===== src/rtl/game_pkg.sv =====
// Shared definitions for the stacking game: screen geometry, colours and
// the block drawer state encoding.
package game_pkg;

  localparam int SCREEN_W = 160;
  localparam int SCREEN_H = 120;
  localparam int BLOCK_H  = 8;

  typedef logic [2:0] colour_t;

  localparam colour_t BG_COLOUR = 3'b000;

  typedef enum logic [1:0] {
    ST_IDLE,
    ST_ERASE,
    ST_DRAW,
    ST_DONE
  } state_t;

endpackage


===== src/rtl/rect_scanner.sv =====
// Row-major rectangle walker shared by the erase and draw phases. A load
// captures the base corner and width and rewinds to the top-left pixel;
// each advance steps one pixel. The address is formed one bit wider than
// the screen so off-screen pixels are flagged rather than wrapped.
module rect_scanner #(
  parameter int BLOCK_H  = 8,
  parameter int SCREEN_W = 160,
  parameter int SCREEN_H = 120
) (
  input  logic       clk,
  input  logic       resetn,
  input  logic       load,
  input  logic       advance,
  input  logic [7:0] base_x,
  input  logic [6:0] base_y,
  input  logic [7:0] width,
  output logic [7:0] pix_x,
  output logic [6:0] pix_y,
  output logic       pix_valid,
  output logic       last
);

  logic [7:0] bx_q, bx_d;
  logic [6:0] by_q, by_d;
  logic [7:0] bw_q, bw_d;
  logic [7:0] col_q, col_d;
  logic [6:0] row_q, row_d;
  logic [8:0] sum_x;
  logic [7:0] sum_y;

  // Next base/counter values: load rewinds, advance steps along the row.
  always_comb begin
    bx_d  = bx_q;
    by_d  = by_q;
    bw_d  = bw_q;
    col_d = col_q;
    row_d = row_q;
    if (load) begin
      bx_d  = base_x;
      by_d  = base_y;
      bw_d  = width;
      col_d = 8'd0;
      row_d = 7'd0;
    end else if (advance) begin
      if (col_q == bw_q - 8'd1) begin
        col_d = 8'd0;
        row_d = row_q + 7'd1;
      end else begin
        col_d = col_q + 8'd1;
      end
    end
  end

  // Scanner registers with synchronous active-low reset.
  always_ff @(posedge clk) begin
    if (!resetn) begin
      bx_q  <= 8'd0;
      by_q  <= 7'd0;
      bw_q  <= 8'd0;
      col_q <= 8'd0;
      row_q <= 7'd0;
    end else begin
      bx_q  <= bx_d;
      by_q  <= by_d;
      bw_q  <= bw_d;
      col_q <= col_d;
      row_q <= row_d;
    end
  end

  // Wide pixel address, clip test and end-of-rectangle flag.
  always_comb begin
    sum_x     = {1'b0, bx_q} + {1'b0, col_q};
    sum_y     = {1'b0, by_q} + {1'b0, row_q};
    pix_x     = sum_x[7:0];
    pix_y     = sum_y[6:0];
    pix_valid = (sum_x < 9'(SCREEN_W)) && (sum_y < 8'(SCREEN_H));
    last      = (col_q == bw_q - 8'd1) && (row_q == 7'(BLOCK_H - 1));
  end

endmodule


===== src/rtl/block_drawer.sv =====
// Erases the previously drawn block in the background colour, then draws
// the newly requested one, one pixel per clock into the VGA write port.
import game_pkg::*;

module block_drawer #(
  parameter int      BLOCK_H   = game_pkg::BLOCK_H,
  parameter int      SCREEN_W  = game_pkg::SCREEN_W,
  parameter int      SCREEN_H  = game_pkg::SCREEN_H,
  parameter colour_t BG_COLOUR = game_pkg::BG_COLOUR
) (
  input  logic       clk,
  input  logic       resetn,
  input  logic       start,
  input  logic       commit,
  input  logic [7:0] x_in,
  input  logic [6:0] y_in,
  input  logic [7:0] width_in,
  input  logic [2:0] colour_in,
  output logic [7:0] vga_x,
  output logic [6:0] vga_y,
  output logic [2:0] vga_colour,
  output logic       plot,
  output logic       busy,
  output logic       done
);

  state_t     state_q, state_d;
  logic [7:0] nx_q, nx_d, nw_q, nw_d;
  logic [6:0] ny_q, ny_d;
  colour_t    nc_q, nc_d;
  logic [7:0] old_x_q, old_x_d, old_w_q, old_w_d;
  logic [6:0] old_y_q, old_y_d;
  logic       old_valid_q, old_valid_d, pend_q, pend_d;
  logic [7:0] vga_x_q, vga_x_d;
  logic [6:0] vga_y_q, vga_y_d;
  colour_t    vga_colour_q, vga_colour_d;
  logic       plot_q, plot_d, busy_q, busy_d, done_q, done_d;

  logic       scan_load, scan_adv;
  logic [7:0] ld_x, ld_w, scan_x;
  logic [6:0] ld_y, scan_y;
  logic       scan_valid, scan_last;

  rect_scanner #(
    .BLOCK_H (BLOCK_H),
    .SCREEN_W(SCREEN_W),
    .SCREEN_H(SCREEN_H)
  ) u_scanner (
    .clk      (clk),
    .resetn   (resetn),
    .load     (scan_load),
    .advance  (scan_adv),
    .base_x   (ld_x),
    .base_y   (ld_y),
    .width    (ld_w),
    .pix_x    (scan_x),
    .pix_y    (scan_y),
    .pix_valid(scan_valid),
    .last     (scan_last)
  );

  // Next state, old-block bookkeeping and the next registered pixel outputs.
  always_comb begin
    state_d      = state_q;
    nx_d         = nx_q;
    ny_d         = ny_q;
    nw_d         = nw_q;
    nc_d         = nc_q;
    old_x_d      = old_x_q;
    old_y_d      = old_y_q;
    old_w_d      = old_w_q;
    old_valid_d  = old_valid_q;
    pend_d       = pend_q;
    scan_load    = 1'b0;
    scan_adv     = 1'b0;
    ld_x         = nx_q;
    ld_y         = ny_q;
    ld_w         = nw_q;
    vga_x_d      = 8'd0;
    vga_y_d      = 7'd0;
    vga_colour_d = 3'b000;
    plot_d       = 1'b0;
    busy_d       = 1'b0;
    done_d       = 1'b0;

    case (state_q)
      ST_IDLE: begin
        if (commit) old_valid_d = 1'b0;
        if (start) begin
          nx_d = x_in;
          ny_d = y_in;
          nw_d = width_in;
          nc_d = colour_in;
          if (old_valid_q && !commit && (old_w_q != 8'd0)) begin
            state_d   = ST_ERASE;
            scan_load = 1'b1;
            ld_x      = old_x_q;
            ld_y      = old_y_q;
            ld_w      = old_w_q;
          end else if (width_in != 8'd0) begin
            state_d   = ST_DRAW;
            scan_load = 1'b1;
            ld_x      = x_in;
            ld_y      = y_in;
            ld_w      = width_in;
          end else begin
            state_d = ST_DONE;
          end
        end
      end

      ST_ERASE: begin
        vga_x_d      = scan_x;
        vga_y_d      = scan_y;
        vga_colour_d = BG_COLOUR;
        plot_d       = scan_valid;
        busy_d       = 1'b1;
        scan_adv     = 1'b1;
        if (commit) pend_d = 1'b1;
        if (scan_last) begin
          if (nw_q != 8'd0) begin
            state_d   = ST_DRAW;
            scan_load = 1'b1;
          end else begin
            state_d = ST_DONE;
            if (pend_q || commit) old_valid_d = 1'b0;
            pend_d = 1'b0;
          end
        end
      end

      ST_DRAW: begin
        vga_x_d      = scan_x;
        vga_y_d      = scan_y;
        vga_colour_d = nc_q;
        plot_d       = scan_valid;
        busy_d       = 1'b1;
        scan_adv     = 1'b1;
        if (commit) pend_d = 1'b1;
        if (scan_last) begin
          state_d     = ST_DONE;
          old_x_d     = nx_q;
          old_y_d     = ny_q;
          old_w_d     = nw_q;
          old_valid_d = !(pend_q || commit);
          pend_d      = 1'b0;
        end
      end

      ST_DONE: begin
        done_d  = 1'b1;
        state_d = ST_IDLE;
        if (commit) old_valid_d = 1'b0;
      end

      default: state_d = ST_IDLE;
    endcase
  end

  // State, latched request, old record and output registers.
  always_ff @(posedge clk) begin
    if (!resetn) begin
      state_q      <= ST_IDLE;
      nx_q         <= 8'd0;
      ny_q         <= 7'd0;
      nw_q         <= 8'd0;
      nc_q         <= 3'b000;
      old_x_q      <= 8'd0;
      old_y_q      <= 7'd0;
      old_w_q      <= 8'd0;
      old_valid_q  <= 1'b0;
      pend_q       <= 1'b0;
      vga_x_q      <= 8'd0;
      vga_y_q      <= 7'd0;
      vga_colour_q <= 3'b000;
      plot_q       <= 1'b0;
      busy_q       <= 1'b0;
      done_q       <= 1'b0;
    end else begin
      state_q      <= state_d;
      nx_q         <= nx_d;
      ny_q         <= ny_d;
      nw_q         <= nw_d;
      nc_q         <= nc_d;
      old_x_q      <= old_x_d;
      old_y_q      <= old_y_d;
      old_w_q      <= old_w_d;
      old_valid_q  <= old_valid_d;
      pend_q       <= pend_d;
      vga_x_q      <= vga_x_d;
      vga_y_q      <= vga_y_d;
      vga_colour_q <= vga_colour_d;
      plot_q       <= plot_d;
      busy_q       <= busy_d;
      done_q       <= done_d;
    end
  end

  assign vga_x      = vga_x_q;
  assign vga_y      = vga_y_q;
  assign vga_colour = vga_colour_q;
  assign plot       = plot_q;
  assign busy       = busy_q;
  assign done       = done_q;

endmodule


===== config.mk =====
export PLATFORM = asap7
export DESIGN_NAME = block_drawer
export DESIGN_NICKNAME = d
export VERILOG_FILES = /design/src/rtl/game_pkg.sv /design/src/rtl/rect_scanner.sv /design/src/rtl/block_drawer.sv
export SDC_FILE = /design/constraint.sdc
export NUM_CORES = 1
export LEC_CHECK = 0
export BUFFER_PORTS_ARGS = -buffer_cell BUFx2_ASAP7_75t_R
export CAP_MARGIN = 20
export CORE_MARGIN = 1.5
export CORE_UTILIZATION = 55
export CORNER = BC
export CTS_CLUSTER_SIZE = 14
export DETAILED_ROUTE_END_ITERATION = 10
export PLACE_DENSITY_LB_ADDON = 0.1
export SYNTH_ARGS = -nofsm -noshare
export SYNTH_HDL_FRONTEND = slang
export SYNTH_HIERARCHICAL = 1
export SYNTH_MINIMUM_KEEP_SIZE = 0
export SYNTH_SLANG_ARGS = --single-unit

===== constraint.sdc =====
# times in ps, capacitances in fF
create_clock -name clk -period 375 [get_ports clk]
set_clock_uncertainty 10 [all_clocks]
set_input_delay 93.75 -clock clk [delete_from_list [all_inputs] [get_ports clk]]
set_output_delay 93.75 -clock clk [all_outputs]
set_load 2 [all_outputs]

===== asap7_excerpts/config.mk =====
# Some lines of asap7/config.mk
# The design's config.mk overrides what is set with ?=.
export DONT_USE_CELLS          = *x1p*_ASAP7* *xp*_ASAP7*
export DONT_USE_CELLS          += SDF* ICG*
export IO_PLACER_H             ?= M4
export IO_PLACER_V             ?= M5
export PLACE_DENSITY ?= 0.60
export MIN_ROUTING_LAYER       ?= M2
export MIN_CLK_ROUTING_LAYER   ?= M4
export MAX_ROUTING_LAYER       ?= M7

===== asap7_excerpts/tech.lef =====
# Some lines of asap7/lef/asap7_tech_1x_201209.lef
LAYER M1
  TYPE ROUTING ;
  DIRECTION VERTICAL ;
  PITCH 0.036 ;
  WIDTH 0.018 ;
END M1
LAYER M2
  TYPE ROUTING ;
  DIRECTION HORIZONTAL ;
  WIDTH 0.018 ;
  PITCH 0.045 0.036 ;
END M2
LAYER M3
  TYPE ROUTING ;
  DIRECTION VERTICAL ;
  PITCH 0.036 ;
  WIDTH 0.018 ;
END M3
LAYER M4
  TYPE ROUTING ;
  DIRECTION HORIZONTAL ;
  PITCH 0.048 ;
  WIDTH 0.024 ;
END M4
LAYER M5
  TYPE ROUTING ;
  DIRECTION VERTICAL ;
  PITCH 0.048 ;
  WIDTH 0.024 ;
END M5
LAYER M6
  TYPE ROUTING ;
  DIRECTION HORIZONTAL ;
  PITCH 0.064 ;
  WIDTH 0.032 ;
END M6
LAYER M7
  TYPE ROUTING ;
  DIRECTION VERTICAL ;
  PITCH 0.064 ;
  WIDTH 0.032 ;
  TYPE ROUTING ;
  DIRECTION VERTICAL ;
END M7
# Some lines of asap7/lef/asap7sc7p5t_28_R_1x_220121a.lef
SITE asap7sc7p5t
  CLASS CORE ;
  SIZE 0.054 BY 0.270 ;
END asap7sc7p5t

===== asap7_excerpts/setRC.tcl =====
# Some lines of asap7/setRC.tcl
# kohm/um and fF/um, for estimates until the routed wires are extracted.
set_layer_rc -layer M2 -resistance 4.62311E-02 -capacitance 1.84542E-01
set_layer_rc -layer M3 -resistance 3.63251E-02 -capacitance 1.53955E-01
set_layer_rc -layer M4 -resistance 2.03083E-02 -capacitance 1.89434E-01
set_layer_rc -layer M5 -resistance 1.93005E-02 -capacitance 1.71593E-01
set_layer_rc -layer M6 -resistance 1.18619E-02 -capacitance 1.76146E-01
set_layer_rc -layer M7 -resistance 1.25311E-02 -capacitance 1.47030E-01
set_wire_rc -signal -resistance 3.23151E-02 -capacitance 1.73323E-01
set_wire_rc -clock -resistance 5.13971E-02 -capacitance 1.44549E-01

===== asap7_excerpts/cells.lib =====
/* Parts of the Liberty data used for synthesis and timing (excerpt, values as in the source). It
   holds, for a selection of cell families, the type with the most total area after synthesis (run
   1). It also covers part of the worst setup path after synthesis (run 1). Delay tables are given
   for some arcs of that path. All files have the units and conditions of the first. Everything else
   is left out. */
/* asap7/lib/NLDM/asap7sc7p5t_INVBUF_RVT_FF_nldm_220122.lib.gz */
library (asap7sc7p5t_INVBUF_RVT_FF_nldm_211120) {
  delay_model : table_lookup;
  capacitive_load_unit (1,ff);
  leakage_power_unit : "1pW";
  time_unit : "1ps";
  voltage_unit : "1V";
  nom_temperature : 0;
  nom_voltage : 0.77;
  operating_conditions (PVT_0P77V_0C) {
    process : 1;
    temperature : 0;
    voltage : 0.77;
  }
  cell (INVx1_ASAP7_75t_R) {
    area : 0.04374;
    leakage_power () {
      value : 32.6162;
    }
    pin (Y) {
      direction : output;
      function : "!A";
    }
    pin (A) {
      direction : input;
      capacitance : 0.683716;
    }
  }
}
/* asap7/lib/NLDM/asap7sc7p5t_OA_RVT_FF_nldm_211120.lib.gz */
library (asap7sc7p5t_OA_RVT_FF_nldm_211120) {
  cell (OA211x2_ASAP7_75t_R) {
    area : 0.11664;
    leakage_power () {
      value : 109.87;
    }
    pin (Y) {
      direction : output;
      function : "(A1 * B * C) + (A2 * B * C)";
    }
    pin (A1) {
      direction : input;
      capacitance : 0.541166;
    }
    pin (A2) {
      direction : input;
      capacitance : 0.570419;
    }
    pin (B) {
      direction : input;
      capacitance : 0.437017;
    }
    pin (C) {
      direction : input;
      capacitance : 0.447261;
    }
  }
}
/* asap7/lib/NLDM/asap7sc7p5t_SIMPLE_RVT_FF_nldm_211120.lib.gz */
library (asap7sc7p5t_SIMPLE_RVT_FF_nldm_250407) {
  lu_table_template (delay_template_7x7) {
    variable_1 : input_net_transition;
    variable_2 : total_output_net_capacitance;
  }
  cell (AND3x1_ASAP7_75t_R) {
    area : 0.08748;
    cell_leakage_power : 64.4823;
    leakage_power () {
      value : 64.4823;
    }
    pin (Y) {
      direction : output;
      function : "(A * B * C)";
    }
    pin (A) {
      direction : input;
      capacitance : 0.653322;
    }
    pin (B) {
      direction : input;
      capacitance : 0.612447;
    }
    pin (C) {
      direction : input;
      capacitance : 0.645417;
    }
  }
  cell (AND4x1_ASAP7_75t_R) {
    area : 0.10206;
    pin (Y) {
      direction : output;
      function : "(A * B * C * D)";
      timing () {
        related_pin : "A";
        timing_sense : positive_unate;
        timing_type : combinational;
        cell_rise (delay_template_7x7) {
          index_1 ("5, 10, 20, 40, 80, 160, 320");
          index_2 ("0.72, 1.44, 2.88, 5.76, 11.52, 23.04, 46.08");
          values ( \
            "19.0343, 21.9196, 26.763, 35.1599, 50.6907, 81.0058, 141.408", \
            "20.1919, 23.0759, 27.9072, 36.3079, 51.8426, 82.1656, 142.56", \
            "22.7831, 25.654, 30.4707, 38.8797, 54.4157, 84.7502, 145.151", \
            "26.5672, 29.4923, 34.4487, 42.9974, 58.6001, 88.9564, 149.341", \
            "32.1184, 34.9977, 39.8546, 48.3928, 64.3509, 94.8272, 155.25", \
            "40.0788, 43.1041, 48.04, 56.4887, 72.2056, 102.867, 163.706", \
            "51.695, 55.0358, 60.1976, 68.893, 84.6204, 115.229, 175.99" \
          );
        }
      }
    }
    pin (A) {
      direction : input;
      capacitance : 0.65759;
    }
    pin (B) {
      direction : input;
      capacitance : 0.613859;
    }
    pin (C) {
      direction : input;
      capacitance : 0.612111;
    }
    pin (D) {
      direction : input;
      capacitance : 0.630056;
    }
  }
  cell (NAND2x1_ASAP7_75t_R) {
    area : 0.08748;
    cell_leakage_power : 73.0228;
    leakage_power () {
      value : 73.0228;
    }
    pin (Y) {
      direction : output;
      function : "(!A) + (!B)";
    }
    pin (A) {
      direction : input;
      capacitance : 1.07898;
    }
    pin (B) {
      direction : input;
      capacitance : 1.08055;
    }
  }
}
/* asap7/lib/NLDM/asap7sc7p5t_SEQ_RVT_FF_nldm_220123.lib */
library (asap7sc7p5t_SEQ_RVT_FF_nldm_220123) {
  lu_table_template (delay_template_7x7) {
    variable_1 : input_net_transition;
    variable_2 : total_output_net_capacitance;
  }
  cell (DFFHQNx1_ASAP7_75t_R) {
    area : 0.2916;
    leakage_power () {
      value : 150.698;
    }
    pin (QN) {
      direction : output;
      function : "IQN";
      timing () {
        related_pin : "CLK";
        timing_sense : non_unate;
        timing_type : rising_edge;
        cell_rise (delay_template_7x7) {
          index_1 ("5, 10, 20, 40, 80, 160, 320");
          index_2 ("0.72, 1.44, 2.88, 5.76, 11.52, 23.04, 46.08");
          values ( \
            "33.7549, 37.0862, 42.5329, 51.6495, 67.6078, 98.0141, 158.312", \
            "35.3278, 38.6193, 44.0722, 53.2093, 69.1807, 99.5755, 159.863", \
            "37.8917, 41.225, 46.6707, 55.7888, 71.7458, 102.15, 162.447", \
            "41.5975, 44.9369, 50.3807, 59.4977, 75.4545, 105.863, 166.15", \
            "46.4214, 49.7606, 55.2055, 64.3239, 80.2705, 110.691, 170.977", \
            "52.6827, 56.0193, 61.4665, 70.5944, 86.5556, 116.977, 177.287", \
            "60.1412, 63.481, 68.9239, 78.0464, 94.0076, 124.42, 184.711" \
          );
        }
      }
    }
    pin (CLK) {
      direction : input;
      capacitance : 0.52201;
    }
    pin (D) {
      direction : input;
      capacitance : 0.62135;
    }
    ff (IQN,IQNN) {
      clocked_on : "CLK";
      next_state : "!D";
    }
  }
}

The excerpt's cells in the synthesized netlist (run 1).
Instances and area: DFFHQNx1 (count 112, area 32.659 um^2); OA211x2 (count 76, area 8.865 um^2); NAND2x1 (count 61, area 5.336 um^2); AND3x1 (count 45, area 3.937 um^2); INVx1 (count 86, area 3.762 um^2); AND4x1 (count 21, area 2.143 um^2); other types (37) (count 259, area 29.306 um^2); all cells (count 660, area 86.007 um^2).

Worst setup path after synthesis (run 1), arc by arc. Ideal clock, no wire load.

Path kind: register -> register. Launch clock arrival: 0.0 ps.

Arc by arc: DFFHQNx1 (timing arc CLK->QN, edges rise->rise, input transition 0.0 ps, fanout 1, output load 1.09 fF, arc delay 33.9 ps, arrival at the output 33.9 ps); BUFx4f (timing arc A->Y, edges rise->rise, input transition 15.1 ps, fanout 8, output load 6.06 fF, arc delay 17.7 ps, arrival at the output 51.6 ps); AND4x1 (timing arc A->Y, edges rise->rise, input transition 12.4 ps, fanout 2, output load 1.65 fF, arc delay 24.4 ps, arrival at the output 76.0 ps); XNOR2x2 (timing arc B->Y, edges rise->fall, input transition 16.4 ps, fanout 1, output load 0.65 fF, arc delay 25.6 ps, arrival at the output 101.6 ps); OA21x2 (timing arc A2->Y, edges fall->fall, input transition 7.0 ps, fanout 1, output load 0.65 fF, arc delay 16.1 ps, arrival at the output 117.7 ps); OA21x2 (timing arc A2->Y, edges fall->fall, input transition 6.2 ps, fanout 3, output load 1.65 fF, arc delay 17.6 ps, arrival at the output 135.2 ps); OR4x1 (timing arc B->Y, edges fall->fall, input transition 8.6 ps, fanout 3, output load 2.45 fF, arc delay 30.6 ps, arrival at the output 165.8 ps); INVx1 (timing arc A->Y, edges fall->rise, input transition 18.6 ps, fanout 1, output load 0.65 fF, arc delay 8.1 ps, arrival at the output 174.0 ps); AND3x1 (timing arc A->Y, edges rise->rise, input transition 9.5 ps, fanout 6, output load 5.04 fF, arc delay 30.2 ps, arrival at the output 204.2 ps); INVx1 (timing arc A->Y, edges rise->fall, input transition 33.7 ps, fanout 4, output load 2.43 fF, arc delay 15.7 ps, arrival at the output 219.9 ps); OR3x1 (timing arc C->Y, edges fall->fall, input transition 19.5 ps, fanout 1, output load 0.63 fF, arc delay 21.9 ps, arrival at the output 241.9 ps); AO21x1 (timing arc B->Y, edges fall->fall, input transition 8.2 ps, fanout 1, output load 1.08 fF, arc delay 16.8 ps, arrival at the output 258.7 ps); NAND2x1 (timing arc B->Y, edges fall->rise, input transition 8.9 ps, fanout 1, output load 0.68 fF, arc delay 7.3 ps, arrival at the output 266.0 ps); INVx1 (timing arc A->Y, edges rise->fall, input transition 9.9 ps, fanout 2, output load 1.13 fF, arc delay 7.0 ps, arrival at the output 273.0 ps); BUFx2 (timing arc A->Y, edges fall->fall, input transition 8.3 ps, fanout 10, output load 8.58 fF, arc delay 23.9 ps, arrival at the output 296.9 ps); BUFx2 (timing arc A->Y, edges fall->fall, input transition 24.1 ps, fanout 10, output load 10.45 fF, arc delay 30.8 ps, arrival at the output 327.7 ps); NAND2x1 (timing arc A->Y, edges fall->rise, input transition 28.8 ps, fanout 1, output load 0.45 fF, arc delay 13.1 ps, arrival at the output 340.8 ps); OA211x2 (timing arc C->Y, edges rise->rise, input transition 13.2 ps, fanout 1, output load 0.62 fF, arc delay 19.8 ps, arrival at the output 360.6 ps).

Arrival: 360.6 ps. Required time: 349.8 ps. Path slack: -10.8 ps.

==> out/metrics.csv, run 1 <==
metric;value;unit
Total Nets Final;716;
grt M4 use;1.956;%
Wirelength per Cell;1.970;um
Post-Route Utilization;60.08;%
post-synthesis sequential area ratio;37.97;%
global-route track usage on M2;17.40;%
vias;5787;
Synth async-reset ratio;0;%
TritonCTS Buffers;9;
unrepaired setup endpoints after global routing;no;
H-tree Lvls;3;
count leader, synth;DFFHQNx1;
Ys Warns;33;
crit path max fanout;32;
cts repair resizes;0;
GRT busiest layer;M2;
Die Span Y;15.51;um
syn nets;693;
Synth Register Bits;112;
setup TNS;0;ps
ranking of synthesized cells by area;DFFHQNx1, OA211x2, NAND2x1;
actual slew at the worst max-slew pin;135.2;ps
vias per cell;7.438;
pwr dens;16840;mW/mm2
first-iteration detailed-routing DRC count;219;
Placer Congestion;0.5340;
Initial Util;56.75;%
LEAKAGE;0.05935;uW
TritonRoute pass-1 iters;4;
GRT Util Overall;7.728;%
CTS tree;done;
Worst setup SP type;flop;
placed cell area;89.22;um2
count of cell types in the netlist;43;
Die Width;15.51;um
Hold Crit Class;reg2reg;
ant diodes;0;
max-cap violations;0;
Req. time, crit path;407;ps
Skew-Pair Late Insertion Delay;51;ps
first-pass GRT wire length;2473;um
vias in the first global route;5319;
global route overflow;0;
Post-CTS Setup Bufs;0;
Syn Area/Cell;0.1303;um2
Post-CTS Hold Buffers;0;
pin count of the biggest net entering global routing;69;
max-slew violation count;0;
Ports;51;
Post-Syn Area;86.01;um2
drt total wl;1533;um
Post-Synthesis Cells;660;
clk buf depth;2;
largest area contributor in the netlist;DFFHQNx1;
proportion of layout cells with a drive suffix above 1;39.97;%
port bufs;50;
core area;151.6;um2
outcome;complete, no violations;
top cell type's share of synthesized area;37.97;%
clock-pin slew on the worst setup and hold paths;22;ps
# setup viols final;0;
Finished Cell Area;91.05;um2
Peak VDD IR;3.526;mV
placed cells;762;
WS Path Type;reg2reg;
critical path endpoint category;flop;
Synth top cells by count;DFFHQNx1, INVx1, OA211x2;
Non-Filler Instances;778;
r2r setup slk;9;ps
Die ar.;240.4;um2
Synth Flop Type;DFFHQNx1;
area delta synth->final;5.866;%
hpwl dp;1116;um
global routing usage on M3;15.48;%
min cycle time layout;365.9;ps
Slew HR;57.74;%
Final Cycle Share;97.57;%
Fin. Hold Viols;0;
Critical Path AT;398;ps
Final ANT Viol Nets;0;
f_max;2.733;GHz
CTS Sinks;112;
drc violations;0;
root buf cell;BUFx4;
hold slack;29.13;ps
row count;45;
-- state kept, by name (all words and copies together), names as in the netlist, 2 cells and up --
signal           count
nc_q                 3
nw_q                 8
nx_q                 8
ny_q                 7
old_w_q              8
old_x_q              8
old_y_q              7
state_q              2
u_scanner/bw_q       8
u_scanner/bx_q       8
u_scanner/by_q       7
u_scanner/col_q      8
u_scanner/row_q      7
vga_colour           3
vga_x                8
vga_y                7
-- power by group --
part	switching (uW)	internal, uW
sequential	78.8	582
clock	144	115
combinational	289	325
-- through the flow --
| stage | power [uW] | setup slack (ps) |
|---|---|---|
| 3_5_place_dp | 1294 | 13.83 |
| 5_1_grt | 1582 | 1.526 |
| 3_3_place_gp | 1285 | 17.96 |
| 2_1_floorplan | 1237 | 0.9932 |
| 6_report | 1533 | 9.119 |
| 4_1_cts | 1538 | 14.60 |
-- critical path, stage by stage, from the launching register on --
cell	delay (ps)
DFFHQNx1	53
AND4x1	30
XNOR2x2	26
OA21x2	16
OA21x2	18
OR4x1	31
INVx1	9
AND3x2	22
INVx1	11
OR3x1	22
AO21x1	18
NAND2x1	8
INVx1	14
BUFx6f	23
NAND2x1	16
OA211x2	20
-- cells in the final DEF (no fill, tap or decap), drive strengths merged --
cell    instances
OAI22           1
AO211           1
DFFHQN        112
AOI21           4
OR5             3
OR4            13
OR2            30
OA21            3
OAI21           8
AND3           47
AOI211          4
AO21            9
XOR2           16
AO31            2
AND5            2
AND2           10
AO221          18
NOR2           17
OR3            24
INV            89
BUF            78
NAND2          62
FA              3
MAJ            16
OA31            1
OA211          76
XNOR2          16
AND4           23
-- cells by family after synthesis --
group	Yosys count	synth area share [%]
and+or+nand+nor	231	24.85
AOI/OAI and AO/OA	127	18.49
adders and majority gates	19	3.153
DFF	112	37.97
xor gates and xnor gates	32	5.967
buffers and inverters	139	9.561
-- path summary, 6_finish.rpt --
path / start / endpoint / cells after the start
max: u_scanner/bw_q[2] / u_scanner/bx_q[2] / 15
min: nc_q[2] / vga_colour[2] / 1
max reg2reg: u_scanner/bw_q[2] / u_scanner/bx_q[2] / 15
min reg2reg: nc_q[2] / vga_colour[2] / 1
-- cell type report --
class / instances / area, um2
fillers: 808 / 60.51
multi-input cells: 409 / 45.14
flip-flops and latches: 112 / 32.66
repair buffers: 63 / 4.899
inverters: 88 / 3.893
well taps: 90 / 2.624
clock buffers: 15 / 1.764
clock inverters: 1 / 0.07290
-- layer usage --
metal  share of wire (%)  vias to the layer above  wire length (um)
M3                    49                      268               753
M1                     -                     2306                 -
M5                   3.2                        0                49
M4                   7.8                       43               119
M2                    40                     3170               611
M6                     0                        0                 0
M7                     0                        -                 0
Note: power is estimated with default switching activity, not from simulation.
==> inputs of run 2 (changes only) <==
MAX_ROUTING_LAYER = M5   (was default)
clock period = 300 ps   (was 375 ps; I/O delays follow)
==> out/metrics.csv, run 2 (same netlist as run 1, synthesis figures left out) <==
metric;value;unit;change
drc violations;0;;unchanged
area delta synth->final;14.17;%;
Die Span Y;15.51;um;unchanged
ant diodes;0;;unchanged
global route overflow;0;;unchanged
most common cell after layout, fill and taps aside;DFFHQNx1;;
CTS Sinks;112;;unchanged
critical path endpoint category;flop;;
GRT Util Overall;11.09;%;+3.4 points
Worst setup SP type;flop;;
Ports;51;;unchanged
Power Total;2034;uW;+33%
hold path start;nc_q[1];;
final worst slack;-31.23;ps;-40.35 ps
worst r2r src;u_scanner/bw_q[3];;
first-pass GRT wire length;2724;um;+10%
Skew-Pair Late Insertion Delay;50;ps;about the same
Slew HR;70.30;%;+13 points
clock-pin slew on the worst setup and hold paths;23;ps;about the same
LEAKAGE;0.06929;uW;+17%
drt total wl;1697;um;+11%
failing checks;negative setup slack;;
Die Width;15.51;um;unchanged
global routing usage on M3;18.04;%;+2.6 points
Final ANT Viol Nets;0;;unchanged
Wirelength per Cell;2.018;um;+2.4%
core area;151.6;um2;unchanged
grt M4 use;1.633;%;-0.32 points
Req. time, crit path;333;ps;-75 ps
min cycle time layout;331.2;ps;-34.65 ps
GRT busiest layer;M2;;
Post-CTS Hold Buffers;0;;unchanged
Die ar.;240.4;um2;unchanged
first-iteration detailed-routing DRC count;180;;-18%
Fin. Hold Viols;0;;unchanged
Finished Cell Area;98.20;um2;+7.8%
clk buf depth;2;;unchanged
Setup WS pre-CTS;-37.03;ps;-50.86 ps
max-slew violation count;0;;unchanged
pwr dens;20710;mW/mm2;+23%
H-tree Lvls;3;;unchanged
max-cap violations;0;;unchanged
vias per cell;7.212;;-3.0%
Total Nets Final;779;;+8.8%
commonest cells after routing, fill and taps aside;DFFHQNx1, INVx1, OA211x2;;
Initial Util;56.75;%;unchanged
Peak VDD IR;5.000;mV;+42%
Final Cycle Share;110.4;%;+13 points
row count;45;;unchanged
setup TNS;-1251;ps;-1251 ps
actual slew at the worst max-slew pin;95.04;ps;-40.21 ps
Critical Path AT;364;ps;-34 ps
f_max;3.019;GHz;+10%
# setup viols final;62;;+62
worst setup path startpoint;u_scanner/bw_q[3];;
crit path max fanout;11;;-66%
worst hold path depth;1;;unchanged
hpwl dp;1191;um;+6.7%
port bufs;50;;unchanged
Hold Crit Class;reg2reg;;
reg2reg path depth;15;;unchanged
WS Path Type;reg2reg;;
proportion of layout cells with a drive suffix above 1;46.87;%;+6.9 points
root buf cell;BUFx4;;
TritonCTS Buffers;9;;unchanged
outcome;complete, but fails checks;;
pin count of the biggest net entering global routing;46;;-33%
TritonRoute pass-1 iters;4;;unchanged
global-route track usage on M2;18.98;%;+1.6 points
vias;6065;;+4.8%
vias in the first global route;5825;;+9.5%
Placer Congestion;0.5513;;+3.2%
unrepaired setup endpoints after global routing;yes;;
CTS tree;done;;
placed cell area;94.22;um2;+5.6%
==> run 2: final timing paths <==
| path | endpoint | slack, ps |
|---|---|---|
| max | u_scanner/bx_q[3] | -31 |
| min | vga_colour[1] | 29 |
| min reg2reg | vga_colour[1] | 29 |
| max reg2reg | u_scanner/bx_q[3] | -31 |
==> run 2: final cells by class <==
| class | count | area [um2] |
|---|---|---|
| clock buffer | 14 | 1.414 |
| clock inverter | 2 | 0.1458 |
| fill | 815 | 53.36 |
| inverter | 88 | 3.951 |
| multi-input combinational | 409 | 46.09 |
| sequential | 112 | 32.67 |
| tap | 90 | 2.624 |
| timing repair buffer | 126 | 11.30 |
==> run 2: worst max-delay path, cell delays in order (launching register included) <==
cell,delay (ps)
DFFHQNx1,48
AND4x1,29
XNOR2x2,26
OA21x2,16
OA21x2,18
OR4x1,26
INVx1,9
AND3x4,21
INVx3,5
OR3x1,20
AO21x1,17
NAND2x1,11
INVx3,13
BUFx12f,18
NAND2x1,11
OA211x2,20
==> run 2: layer usage <==
layer,wire length (um),part of all wire [%]
M2,662,39
M3,873,51
M4,115,6.8
M5,45,2.7
M6,0,0
M7,0,0
==> run 2: through the flow <==
step                      utilization [%]  cells  hold WS (ps)
final                               64.79    841         28.94
after global routing                64.79    841         29.66
after CTS                           64.35    838         29.02
after detailed placement            62.16    808         28.53
after global placement              62.16    808         27.91
after floorplan                         -    660         27.55
==> run 2: report_power, final <==
group | switching (uW) | total [uW] | internal (uW)
clock | 181 | 290 | 108
sequential | 75.0 | 803 | 728
combinational | 428 | 941 | 513
total | 685 | 2030 | 1350
==> run 2: what timing repair did <==
action                                  4_1_cts  5_1_grt
endpoints found under the setup margin       60       63
resized for setup                            20        7
gates cloned                                  8        0
pin swaps                                     9       19
setup buffers                                 6        4
==> inputs of run 3 (changes only) <==
clock period = 410 ps   (was 300 ps; I/O delays follow)
==> out/metrics.csv, run 3 (same netlist as run 1, synthesis figures left out) <==
metric;value;unit;change
Die Span Y;15.51;um;unchanged
pin count of the biggest net entering global routing;46;;unchanged
first-pass GRT wire length;2511;um;-7.8%
Skew-Pair Late Insertion Delay;50;ps;about the same
ant diodes;0;;unchanged
commonest cells after routing, fill and taps aside;DFFHQNx1, INVx1, OA211x2;;
Initial Util;56.75;%;unchanged
vias;5759;;-5.0%
hpwl dp;1095;um;-8.1%
max-cap violations;0;;unchanged
f_max;2.576;GHz;-15%
drt total wl;1517;um;-11%
pwr dens;15170;mW/mm2;-27%
Layout fillers;820;;+0.61%
Total Nets Final;713;;-8.5%
Slew HR;69.81;%;-0.49 points
WL M4;110;um;-4.3%
H-tree Lvls;3;;unchanged
TritonCTS Buffers;9;;unchanged
proportion of layout cells with a drive suffix above 1;39.47;%;-7.4 points
actual slew at the worst max-slew pin;96.60;ps;+1.564 ps
Final ANT Viol Nets;0;;unchanged
Req. time, crit path;442;ps;+109 ps
clock-pin slew on the worst setup and hold paths;23;ps;about the same
Critical Path AT;420;ps;+56 ps
most common cell after layout, fill and taps aside;DFFHQNx1;;
first-iteration detailed-routing DRC count;229;;+27%
Ports;51;;unchanged
Peak VDD IR;3.233;mV;-35%
row count;45;;unchanged
Die ar.;240.4;um2;unchanged
clk buf depth;2;;unchanged
TritonRoute pass-1 iters;4;;unchanged
drc violations;0;;unchanged
LEAKAGE;0.05874;uW;-15%
M3 wire len;734;um;-16%
Post-CTS Hold Buffers;0;;unchanged
placed cell area;88.94;um2;-5.6%
Hold Crit Class;reg2reg;;
core area;151.6;um2;unchanged
vias per cell;7.441;;+3.2%
WS Path Type;reg2reg;;
crit path max fanout;21;;+10
port bufs;50;;unchanged
Placer Congestion;0.5674;;+2.9%
Post-Route Utilization;59.72;%;-5.1 points
M2 wire length;618;um;-6.6%
# setup viols final;0;;-100%
Wirelength per Cell;1.960;um;-2.9%
setup TNS;0;ps;+1251 ps
area of the multi-input gates;45.13;um2;-2.1%
area delta synth->final;5.239;%;
root buf cell;BUFx4;;
Die Width;15.51;um;unchanged
global route overflow;0;;unchanged
vias in the first global route;5306;;-8.9%
Worst setup SP type;flop;;
max-slew violation count;0;;unchanged
Fin. Hold Viols;0;;unchanged
CTS tree;done;;
Final Cycle Share;94.67;%;-16 points
min cycle time layout;388.1;ps;+56.92 ps
cts repair resizes;0;;-100%
CTS Sinks;112;;unchanged
outcome;complete, no violations;;
Finished Cell Area;90.51;um2;-7.8%
GRT Util Overall;10.13;%;-0.97 points
critical path endpoint category;flop;;
Post-CTS Setup Bufs;0;;-6
unrepaired setup endpoints after global routing;no;;
Reg area;32.66;um2;about the same
==> run 3: final timing paths <==
kind / slack (ps) / to / start / cells after the start
worst min-delay path: 29 / vga_colour[1] / nc_q[1] / 1
worst min register to register: 29 / vga_colour[1] / nc_q[1] / 1
worst max-delay path: 22 / u_scanner/bx_q[3] / u_scanner/bw_q[0] / 15
worst max register to register: 22 / u_scanner/bx_q[3] / u_scanner/bw_q[0] / 15
==> run 3: worst max-delay path: stages (launching register included) <==
cell	delay, ps
DFFHQNx1	58
AND4x1	32
XNOR2x2	26
OA21x2	16
OA21x2	18
OR4x1	32
INVx1	9
AND3x1	21
INVx1	13
OR3x1	22
AO21x1	17
NAND2x1	8
INVx1	29
BUFx6f	28
NAND2x1	14
OA211x2	20
==> run 3: metrics by stage <==
step	hold slack, ps	cells	total power, uW	worst slack (ps)
after CTS	29.20	774	1378	25.61
after global routing	30.01	774	1419	10.29
after global placement	28.11	759	1169	28.43
final	29.02	774	1373	21.85
after detailed placement	28.71	759	1176	24.19
after floorplan	27.55	660	1130	24.21
==> run 3: layer usage <==
layer	vias to the layer above	share of wire, %	global-route usage [%]
M3	303	48	15.33
M5	0	3.5	2.795
M7	-	0	-
M6	0	0	-
M2	3111	41	18.08
M4	46	7.3	1.665
M1	2299	-	-
==> run 3: cell type report <==
class	instances	share of cell area (%)
Inverter	88	4.301
Clock inverter	1	0.1289
Tap cell	90	2.899
Clock buffer	14	1.611
Sequential cell	112	36.08
Multi-Input combinational cell	409	49.86
Timing Repair Buffer	60	5.122
==> run 3: power by group <==
part | leakage, uW | switching [uW] | total, uW | internal, uW
Combinational | 0.0393 | 257 | 549 | 292
Clock | 0.00117 | 134 | 216 | 81.8
Sequential | 0.0183 | 76.9 | 609 | 532
